[src/rtl/sqrt_arb_pkg.sv]
// rtl/sqrt_arb_pkg.sv - shared state encoding and parameter defaults for the sqrt arbiter
package sqrt_arb_pkg;

  localparam int DEF_WIDTH   = 32;
  localparam int DEF_NREQ    = 4;
  localparam int DEF_TIMEOUT = 64;

  typedef enum logic [1:0] {
    IDLE  = 2'd0,
    CLEAR = 2'd1,
    RUN   = 2'd2,
    DONE  = 2'd3
  } state_t;

endpackage

[src/rtl/sqrt_rr_pick.sv]
// rtl/sqrt_rr_pick.sv - combinational round-robin picker, searches from last_id+1 upward with wrap
module sqrt_rr_pick
  import sqrt_arb_pkg::*;
#(
  parameter int NREQ = DEF_NREQ,
  parameter int IDW  = $clog2(DEF_NREQ)
) (
  input  logic [NREQ-1:0] req,
  input  logic [IDW-1:0]  last_id,
  output logic [IDW-1:0]  grant_id,
  output logic            valid
);

  logic [IDW-1:0] idx;

  // first active request after last_id wins; last_id itself is checked last
  always_comb begin
    grant_id = '0;
    valid    = 1'b0;
    idx      = '0;
    for (int off = 1; off <= NREQ; off++) begin
      idx = IDW'((int'(last_id) + off) % NREQ);
      if (!valid && req[idx]) begin
        valid    = 1'b1;
        grant_id = idx;
      end
    end
  end

endmodule

[src/rtl/sqrt_arbiter.sv]
// rtl/sqrt_arbiter.sv - round-robin arbiter sharing one external squareroot unit among NREQ requesters
module sqrt_arbiter
  import sqrt_arb_pkg::*;
#(
  parameter int WIDTH   = DEF_WIDTH,
  parameter int NREQ    = DEF_NREQ,
  parameter int TIMEOUT = DEF_TIMEOUT
) (
  input  logic                      clk,
  input  logic                      rst,
  input  logic [NREQ-1:0]           req,
  input  logic [NREQ*WIDTH-1:0]     a_bus,
  output logic [NREQ-1:0]           done,
  output logic                      err,
  output logic [WIDTH-1:0]          result,
  output logic [$clog2(NREQ)-1:0]   grant_id,
  output logic                      busy,
  output logic                      sq_en,
  output logic                      sq_rst,
  output logic [WIDTH-1:0]          sq_a,
  input  logic                      sq_rdy,
  input  logic [WIDTH-1:0]          sq_sqrt
);

  localparam int IDW = $clog2(NREQ);
  localparam int CW  = $clog2(TIMEOUT);

  state_t         state_q;
  state_t         state_d;
  logic [IDW-1:0] last_id_q;
  logic [IDW-1:0] pick_id;
  logic           pick_valid;
  logic [CW-1:0]  cnt_q;
  logic           err_q;
  logic           run_timeout;

  assign run_timeout = (cnt_q == CW'(TIMEOUT - 1));

  sqrt_rr_pick #(
    .NREQ (NREQ),
    .IDW  (IDW)
  ) u_pick (
    .req      (req),
    .last_id  (last_id_q),
    .grant_id (pick_id),
    .valid    (pick_valid)
  );

  // state register
  always_ff @(posedge clk) begin
    if (!rst) state_q <= IDLE;
    else      state_q <= state_d;
  end

  // next-state: grant -> one clear cycle -> run until rdy or timeout -> one done cycle
  always_comb begin
    state_d = state_q;
    case (state_q)
      IDLE:    if (pick_valid) state_d = CLEAR;
      CLEAR:   state_d = RUN;
      RUN:     if (sq_rdy || run_timeout) state_d = DONE;
      DONE:    state_d = IDLE;
      default: state_d = IDLE;
    endcase
  end

  // datapath: operand/index latch at grant, run counter, result capture, round-robin pointer
  always_ff @(posedge clk) begin
    if (!rst) begin
      grant_id  <= '0;
      sq_a      <= '0;
      result    <= '0;
      cnt_q     <= '0;
      err_q     <= 1'b0;
      last_id_q <= IDW'(NREQ - 1);
    end else begin
      case (state_q)
        IDLE: begin
          if (pick_valid) begin
            grant_id <= pick_id;
            sq_a     <= a_bus[int'(pick_id)*WIDTH +: WIDTH];
          end
        end
        CLEAR: begin
          cnt_q <= '0;
          err_q <= 1'b0;
        end
        RUN: begin
          // a ready sample beats a same-cycle timeout
          if (sq_rdy) begin
            result <= sq_sqrt;
            err_q  <= 1'b0;
          end else if (run_timeout) begin
            result <= '0;
            err_q  <= 1'b1;
          end else begin
            cnt_q <= cnt_q + CW'(1);
          end
        end
        DONE:    last_id_q <= grant_id;
        default: ;
      endcase
    end
  end

  // outputs decoded from state; done is one-hot on the served requester
  always_comb begin
    done   = '0;
    busy   = (state_q != IDLE);
    sq_en  = (state_q == RUN);
    sq_rst = !rst || (state_q == CLEAR);
    err    = (state_q == DONE) && err_q;
    if (state_q == DONE) done[grant_id] = 1'b1;
  end

endmodule

[config.mk]
export PLATFORM = ihp-sg13g2
export DESIGN_NAME = sqrt_arbiter
export DESIGN_NICKNAME = d
export VERILOG_FILES = /design/src/rtl/sqrt_arb_pkg.sv /design/src/rtl/sqrt_rr_pick.sv /design/src/rtl/sqrt_arbiter.sv
export SDC_FILE = /design/constraint.sdc
export NUM_CORES = 1
export LEC_CHECK = 0
export ABC_AREA = 1
export ABC_CLOCK_PERIOD_IN_PS = 1700
export BUFFER_PORTS_ARGS = -buffer_cell sg13g2_buf_2
export CELL_PAD_IN_SITES_DETAIL_PLACEMENT = 1
export CELL_PAD_IN_SITES_GLOBAL_PLACEMENT = 1
export CORE_AREA = 18 18 190 193
export DETAILED_ROUTE_END_ITERATION = 6
export DIE_AREA = 0 0 208 211
export PLACE_DENSITY = 0.76
export SLEW_MARGIN = 20
export SYNTH_ARGS = -nofsm -noshare
export SYNTH_HDL_FRONTEND = slang
export SYNTH_SLANG_ARGS = --single-unit
[constraint.sdc]
create_clock -name clk -period 1.7 [get_ports clk]
set_input_delay 0.085 -clock clk [delete_from_list [all_inputs] [get_ports clk]]
set_output_delay 0.085 -clock clk [all_outputs]
set_load 0.01 [all_outputs]
==> impl_metrics.ini, run 1 <==
[drt]
avgViaCountPerCell = 5.13
firstDrtPassIters = 4
drc = 0
dr_wl_metal3_um = 11800
ant_nets = 0
routed_wl_um = 27900
drt-metal2-wl_um = 15200
num_vias = 5288
drtIter0Drc = 168
route.metal4.wl_um = 877
avgRoutedWirePerCell_um = 27.1

[run_status]
failed_checks = max-fanout violations
status = complete, but fails checks

[cts]
clock_path_buffers = 2
clockRootBuffer = buf_8
cts_tree = done
clk_pin_slew_worst_paths_ps = 30
cts-buffers-inserted = 17
clk_latency_ps = 300
ctsHtreeMaxLevel = 4
clock-sinks = 77

[synth]
synth_area_mm2 = 0.00869
ys_dominant_reg_cell = dfrbpq_1
ys_ff_latch = 77
synth.largest_area_cell = dfrbpq_1
yosys.area.top_type_share_pct = 43.4
yosys_warnings = 1
synthTopCellsByArea = dfrbpq_1, nand3_1, nand2_1
synth_cell_types = 25
synth_cells = 626
avgSynthCellArea_um2 = 13.9
yosysSeqAreaShare_pct = 43.4

[pwr]
peakVddDrop_uv = 10700
p_per_area_mw_per_mm2 = 504
p_total_w = 0.00654
p_leak_nw = 1030

[floorplan]
die-area_mm2 = 0.0439
n_tap_cell = 0
die_w_um = 208
die_y_um = 211
initial_utilization_pct = 29.2
num_io_pins = 241
num_rows = 46
core_mm2 = 0.0298

[worst_setup_path]
critPathLaunchType = register
cp.arrival_ps = 1740
path_class = reg2reg
cp-end-kind = register
path_max_fanout = 8
crit_required_ps = 1870

[min_path]
hold_class = in2reg

[grt]
grt_pass1_wl_um = 41100
grtUsageTotal_pct = 8.43
grt_antenna_before_repair = 0
grt_max_degree = 17
grt_pass1_vias = 5762
grt_overflow_total = 0

[sta]
hold_viol_final = 0
slew_headroom_pct = 88.1
worstMarginPinSlew_ps = 298
finalCritPeriodShare_pct = 91.8
hold_ws_ps = 43.6
slew_violations = 0
post-route-min-period_ps = 1560
drv_fanout = 1
clock_skew_ps = 6.46
max_freq_mhz = 641
setup_viol = 0

[layout]
drive_gt1_share_pct = 31.8
fill_cells = 2238
final_common_cell = buf_2
layout.cells.non_filler = 1030
antennaDiodeCount = 0
nets = 1196
final_cell_mix = buf_2, nand2_1, nand3_1, tiehi, dfrbpq_1
syn2layout_area_growth_pct = 49.3

[placement]
dp.cells = 971
place_hpwl_um = 22700
place.port_buffers = 240
place_congestion = 0.590

[run]
max_cap_viol_count = 0
layer usage:
layer   GRT usage [%]  share of wire (%)  vias to the layer above
Metal1              -                  -                     2859
Metal2           21.1                 55                     2364
Metal3           12.9                 42                       65
Metal4          0.516                3.1                        0
Metal5              0                  0                        -
cell families (layout without fill, tap and decap cells):
family,Yosys count,in the layout,synth area share (%)
other,1,77,0.0835
xor gates and xnor gates,2,2,0.334
DFF,77,77,43.4
and+or+nand+nor,390,390,38.8
AOI/OAI and AO/OA,74,74,8.38
buffers and inverters,82,410,9.02
final timing paths:
path,startpoint,endpoint,slack (ps),depth (start not counted)
max reg2reg,last_id_q[0],sq_a[16],140,16
min,a_bus[110],sq_a[14],40,4
min reg2reg,cnt_q[4],cnt_q[4],290,2
max,last_id_q[0],sq_a[16],140,16
what timing repair did:
item,4_1_cts,5_1_grt
hold endpoints to repair,34,0
hold buffers,33,0
setup buffers,0,6
gates resized for setup,0,14
setup endpoints to repair,0,32
flip-flops by register name (all words and copies together), names as in the netlist:
signal     count
grant_id       2
sq_a          32
state_q        2
last_id_q      2
cnt_q          6
result        32
err_q          1
cell usage after synthesis (17+ instances only):
cell	n
nand3b_1	18
nor2b_1	26
a22oi_1	32
nor2_2	17
buf_1	20
o21ai_1	20
nand2_1	111
nor2_1	51
inv_1	32
nand3_1	102
dfrbpq_1	77
nand2b_1	42
a21oi_1	22
critical path, cell delays in order (launching register included):
cell	delay [ps]
dfrbpq_2	210
buf_8	100
xor2_1	140
nand2_2	70
nand2_1	60
nand2_1	60
nand2_1	60
nand2_2	60
nand2_2	40
buf_4	110
buf_4	120
buf_2	120
nand2b_1	70
nand3_1	40
nand2_1	50
nor2b_1	80
nor2_2	40
area by class of cell:
type | count | area, um^2 | share of cell area, %
Clock buffer | 17 | 749 | 5.77
Tie cell | 77 | 559 | 4.30
Inverter | 36 | 203 | 1.57
Sequential cell | 77 | 3780 | 29.1
Clock inverter | 3 | 16.3 | 0.126
Timing Repair Buffer | 354 | 3530 | 27.2
Multi-Input combinational cell | 466 | 4150 | 32.0
power breakdown:
| part | switching [W] | internal [W] | total [W] |
|---|---|---|---|
| registers | 0.0000857 | 0.00276 | 0.00284 |
| logic | 0.000891 | 0.000769 | 0.00166 |
| clock network | 0.000621 | 0.00141 | 0.00203 |
| total | 0.00160 | 0.00494 | 0.00654 |
per-stage QoR:
| step | area (um^2) | setup slack (ps) | TNS, ps | utilization [%] |
|---|---|---|---|---|
| 5_1_grt | 13000 | -16.4 | -42.7 | 43.6 |
| 3_3_place_gp | 11600 | 89.5 | 0 | 38.8 |
| 6_report | 13000 | 139 | 0 | 43.6 |
| 4_1_cts | 12900 | 44.0 | 0 | 43.2 |
| 2_1_floorplan | 9250 | 346 | 0 | - |
| 3_5_place_dp | 11600 | 62.1 | 0 | 38.8 |
Power figures use the tool's default switching activity.
==> inputs of run 2 (changes only) <==
--- a/config.mk
+++ b/config.mk
@@ -13,6 +13,7 @@
 export CORE_AREA = 18 18 190 193
 export DETAILED_ROUTE_END_ITERATION = 6
 export DIE_AREA = 0 0 208 211
+export MAX_ROUTING_LAYER = Metal4
 export PLACE_DENSITY = 0.76
 export SLEW_MARGIN = 20
 export SYNTH_ARGS = -nofsm -noshare
==> run 2 against run 1 <==
  * The flow still finishes with violations (max-fanout violations)
  * Cell count did not move
  * Setup slack got worse by 21 ps
  * Routed wire length barely moved
  * Critical path type unchanged
  * Largest cell class unchanged
==> impl_metrics.ini, run 2 (synthesized netlist as in run 1, its figures left out) <==
[pwr]
peakVddDrop_uv = 10700
switchingPower_w = 0.00160
power.share.combinational_pct = 25.4
p_per_area_mw_per_mm2 = 504
p_clk_share_pct = 31.1
p_leak_nw = 1030
p_int_w = 0.00494
p_total_w = 0.00655
seqPwrFrac_pct = 43.4
sw_frac_of_total_pct = 24.5

[layout]
reg_top3 = result: 32 flops, sq_a: 32 flops, cnt_q: 6 flops
nets = 1196
syn2layout_area_growth_pct = 49.4
layout.cells.non_filler = 1030
drive_gt1_share_pct = 31.7
final_cell_mix = buf_2, nand2_1, nand3_1, tiehi, dfrbpq_1
antennaDiodeCount = 0
final_common_cell = buf_2

[sta]
worstMarginPinSlew_ps = 290
slew_violations = 0
post-route-min-period_ps = 1580
setup_viol = 0
max_freq_mhz = 632
slew_headroom_pct = 88.4
clock_skew_ps = 4.80
hold_viol_final = 0
drv_fanout = 1
finalCritPeriodShare_pct = 93.1

[drt]
avgViaCountPerCell = 5.14
firstDrtPassIters = 4
ant_nets = 0
avgRoutedWirePerCell_um = 27.1
routed_wl_um = 27900
num_vias = 5294
drtIter0Drc = 187
drc = 0

[grt]
grt_max_degree = 17
grtUsageTotal_pct = 11.6
metal3_usage_pct = 12.9
grt_pass1_vias = 5786
top_usage_layer = Metal2
grt_antenna_before_repair = 0
grtUsagemetal2_pct = 21.1
grt_pass1_wl_um = 41300
use_metal4_pct = 0.516
grt_overflow_total = 0

[worst_setup_path]
crit_required_ps = 1870
r2r-start = last_id_q[1]
startpoint = last_id_q[1]
cp-end-kind = register
cp.arrival_ps = 1750
critPathLaunchType = register
path_max_fanout = 8
path_class = reg2reg

[placement]
place_congestion = 0.741
dp.cells = 971
place_hpwl_um = 22700
place.port_buffers = 240

[min_path]
hold_class = in2reg
min-delay-start = a_bus[110]

[cts]
ctsHtreeMaxLevel = 4
cts_tree = done
clk_latency_ps = 300
clk_pin_slew_worst_paths_ps = 30
clock-sinks = 77
cts-buffers-inserted = 17
clock_path_buffers = 2
clockRootBuffer = buf_8

[run]
max_cap_viol_count = 0

[floorplan]
num_rows = 46
num_io_pins = 241
core_mm2 = 0.0298
die_y_um = 211
die-area_mm2 = 0.0439
n_tap_cell = 0
die_w_um = 208
initial_utilization_pct = 29.2

[run_status]
status = complete, but fails checks
failed_checks = max-fanout violations
## run 2: repair_timing
action,4_1_cts,5_1_grt
hold endpoints to repair,34,0
endpoints found under the setup margin,0,32
setup buffers,0,6
hold buffers,33,0
resized for setup,0,14
## run 2: worst paths after layout
kind / endpoint / slack [ps] / depth (start not counted)
max: sq_a[2] / 120 / 14
min: sq_a[14] / 40 / 4
max reg2reg: sq_a[2] / 120 / 14
min reg2reg: cnt_q[4] / 290 / 2
## run 2: layout make-up
class	instances	area, um^2
Tie cell	77	559
Timing Repair Buffer	354	3530
Sequential cell	77	3770
Multi-Input combinational cell	466	4150
Clock buffer	17	749
Clock inverter	3	16.3
Fill cell	2238	16800
Inverter	36	203
## run 2: per-layer routing
metal,wire (um),share of wire [%]
Metal2,15400,55
Metal3,11700,42
Metal4,790,2.8
Metal5,0,0
## run 2: worst max-delay path, stage by stage, from the launching register on
cell and delay (ps):
dfrbpq_1 280, xor2_1 190, nand2_2 70, nand2_1 60, nand2_1 60, nand2_1 60, nand2_2 60, nand2_2 40
buf_4 110, buf_4 130, buf_2 130, nand2_1 60, nand3_1 40, nand2_1 80, a21oi_1 80
## run 2: through the flow
step | TNS (ps) | instance area (um^2) | worst slack (ps) | util, % | hold WS (ps)
detailed placement | 0 | 11600 | 62.1 | 38.8 | 278
CTS | 0 | 12900 | 44.0 | 43.2 | 31.9
floorplan | 0 | 9250 | 346 | - | 213
global placement | 0 | 11600 | 89.5 | 38.8 | 276
global route | -70.3 | 13000 | -22.5 | 43.6 | 41.1
finish | 0 | 13000 | 117 | 43.6 | 43.6
## run 2: power groups by stage
| stage | combinational (W) | clock [W] | sequential, W |
|---|---|---|---|
| 2_1_floorplan | 0.000953 | 0 | 0.00289 |
| 3_3_place_gp | 0.00156 | 0 | 0.00286 |
| 3_5_place_dp | 0.00158 | 0 | 0.00287 |
| 4_1_cts | 0.00164 | 0.00208 | 0.00285 |
| 5_1_grt | 0.00186 | 0.00216 | 0.00286 |
| 6_report | 0.00166 | 0.00204 | 0.00284 |
==> inputs of run 3 (changes only) <==
--- a/config.mk
+++ b/config.mk
@@ -8,7 +8,7 @@
 export ABC_AREA = 1
 export ABC_CLOCK_PERIOD_IN_PS = 1700
 export BUFFER_PORTS_ARGS = -buffer_cell sg13g2_buf_2
-export CELL_PAD_IN_SITES_DETAIL_PLACEMENT = 1
+export CELL_PAD_IN_SITES_DETAIL_PLACEMENT = 0
 export CELL_PAD_IN_SITES_GLOBAL_PLACEMENT = 1
 export CORE_AREA = 18 18 190 193
 export DETAILED_ROUTE_END_ITERATION = 6
==> run 3 against run 2 <==
  * The run still ends with max-fanout violations unresolved
  * Clock power is essentially flat
  * Combinational power is essentially flat
  * Critical path depth increased by 3
  * Design area is 0.45% higher
  * Cell count increased by 0.29%
  * Count of clock-buffer cells in the layout unchanged
  * Flip-flop and latch count unchanged
  * Sequential share of layout area shrank 0.13 points
  * Critical path type unchanged
  * Largest cell class unchanged
==> impl_metrics.ini, run 3 (synthesized netlist as in run 1, its figures left out) <==
[run_status]
status = complete, but fails checks
failed_checks = max-fanout violations

[worst_setup_path]
r2r-start = last_id_q[0]
path_class = reg2reg
cp_top_family = simple AND/OR/NAND/NOR gates
cp_cell_sequence = buf_8 > nand2_2 > nand2_2 > nand2_1 > nand2_1 > nor2_1 > o21ai_1 > buf_2 > nand2_2 > buf_8 > buf_8 > buf_4 > buf_4 > nand2_1 > nand3_1 > nand2b_1 > nor2b_1
critical_path_buf_inv_count = 6
worst-r2r-cell-count = 17
cpMaxStageDelayCell = dfrbpq_2
cp.arrival_ps = 1730
path_max_fanout = 8
cp_slowest_stage_delay_ps = 210
crit_required_ps = 1870
critPathLaunchType = register
r2r_slack_ps = 140
reg2reg_to = sq_a[19]
cp-end-kind = register
path_depth = 17

[grt]
grtUsagemetal2_pct = 19.2
metal3_usage_pct = 12.6
grtUsageTotal_pct = 10.7
use_metal4_pct = 0
grt_pass1_vias = 5507
grt_overflow_total = 0
grt_pass1_wl_um = 38100
top_usage_layer = Metal2
grt_max_degree = 17
grt_antenna_before_repair = 0

[cts]
clk_latency_ps = 300
clock-sinks = 77
cts_tree = done
ctsHtreeMaxLevel = 4
clk_pin_slew_worst_paths_ps = 30
clockRootBuffer = buf_8
clock_path_buffers = 2
cts-buffers-inserted = 17

[sta]
worstMarginPinSlew_ps = 291
setup_viol = 0
hold_ws_ps = 6.04
setup_ws_ps = 143
finalCritPeriodShare_pct = 91.6
post-route-min-period_ps = 1560
slew_headroom_pct = 88.4
max_freq_mhz = 642
slew_violations = 0
hold_viol_final = 0
setup_tns_ps = 0
drv_fanout = 1
clock_skew_ps = 15.5

[placement]
dp.cells = 971
place_congestion = 0.741
place.port_buffers = 240
pre_cts_slack_ps = 66.1
place_hpwl_um = 21300

[floorplan]
die_y_um = 211
num_io_pins = 241
die-area_mm2 = 0.0439
core_mm2 = 0.0298
n_tap_cell = 0
initial_utilization_pct = 29.2
num_rows = 46
die_w_um = 208

[run]
max_cap_viol_count = 0

[min_path]
hold_end = result[29]
hold_class = in2reg
min_delay_path_depth = 3
min-delay-start = sq_sqrt[29]

[drt]
routed_wl_um = 26000
firstDrtPassIters = 5
drc = 0
num_vias = 5232
ant_nets = 0
drtIter0Drc = 224
avgViaCountPerCell = 5.06
avgRoutedWirePerCell_um = 25.2

[layout]
regArea_mm2 = 0.00377
reg_top3 = result: 32 flops, sq_a: 32 flops, cnt_q: 6 flops
fill_cells = 1929
drive_gt1_share_pct = 32.1
layout.cells.non_filler = 1033
nets = 1199
final_common_cell = buf_2
antennaDiodeCount = 0
utilization_pct = 43.8
multi_input_area_mm2 = 0.00415
syn2layout_area_growth_pct = 50.0
final_cell_mix = buf_2, nand2_1, nand3_1, tiehi, dfrbpq_1

[pwr]
p_leak_nw = 1120
p_per_area_mw_per_mm2 = 502
peakVddDrop_uv = 10500
run 3: cell count changes in the layout (fill, tap and decap cells not counted):
cell / delta
buf_1: -1
buf_2: +4
buf_4: -2
buf_8: +4
dlygate4sd3_1: -2
nand2_1: +1
nand2_2: -1
run 3: stage by stage:
step,total power (W),area (um^2)
2_1_floorplan,0.00384,9250
3_3_place_gp,0.00443,11600
3_5_place_dp,0.00443,11600
4_1_cts,0.00653,12800
5_1_grt,0.00689,13000
6_report,0.00655,13000
run 3: layout make-up:
type | count | share of cell area [%]
Inverter | 36 | 1.56
Timing Repair Buffer | 357 | 27.5
Multi-Input combinational cell | 466 | 31.8
Clock inverter | 3 | 0.125
Clock buffer | 17 | 5.74
Sequential cell | 77 | 28.9
Tie cell | 77 | 4.28
run 3: worst max-delay path by stage:
stage                 start        to  slack (ps)
6_report       last_id_q[0]  sq_a[19]         140
5_1_grt        last_id_q[0]   sq_a[2]         -10
4_1_cts        last_id_q[0]  sq_a[19]          40
3_5_place_dp   last_id_q[0]  sq_a[19]          70
3_3_place_gp   last_id_q[0]  sq_a[19]          90
2_1_floorplan  last_id_q[0]  sq_a[13]         350
run 3: routing by layer:
| metal | up-vias | part of all wire [%] | routed length [um] |
|---|---|---|---|
| Metal1 | 2856 | - | - |
| Metal2 | 2299 | 54 | 14200 |
| Metal3 | 77 | 44 | 11300 |
| Metal4 | 0 | 1.9 | 487 |
| Metal5 | - | 0 | 0 |
run 3: worst register-to-register path: stages, from the launching register on:
cell      delay [ps]
dfrbpq_2         210
buf_8            100
nand2_2           30
nand2_2           70
nand2_1           80
nand2_1           80
nor2_1            70
o21ai_1           60
buf_2            100
nand2_2           40
buf_8             80
buf_8             80
buf_4            100
buf_4            100
nand2_1           50
nand3_1           60
nand2b_1          60
nor2b_1           50
run 3: where the power goes:
| group | switching (W) | internal, W |
|---|---|---|
| clock | 0.000606 | 0.00141 |
| sequential | 0.0000844 | 0.00276 |
| combinational | 0.000881 | 0.000804 |
run 3: repair_timing:
item	4_1_cts	5_1_grt
resized for setup	0	21
endpoints found under the setup margin	0	33
endpoints found under the hold margin	32	0
hold buffers	31	0
setup buffers	0	11
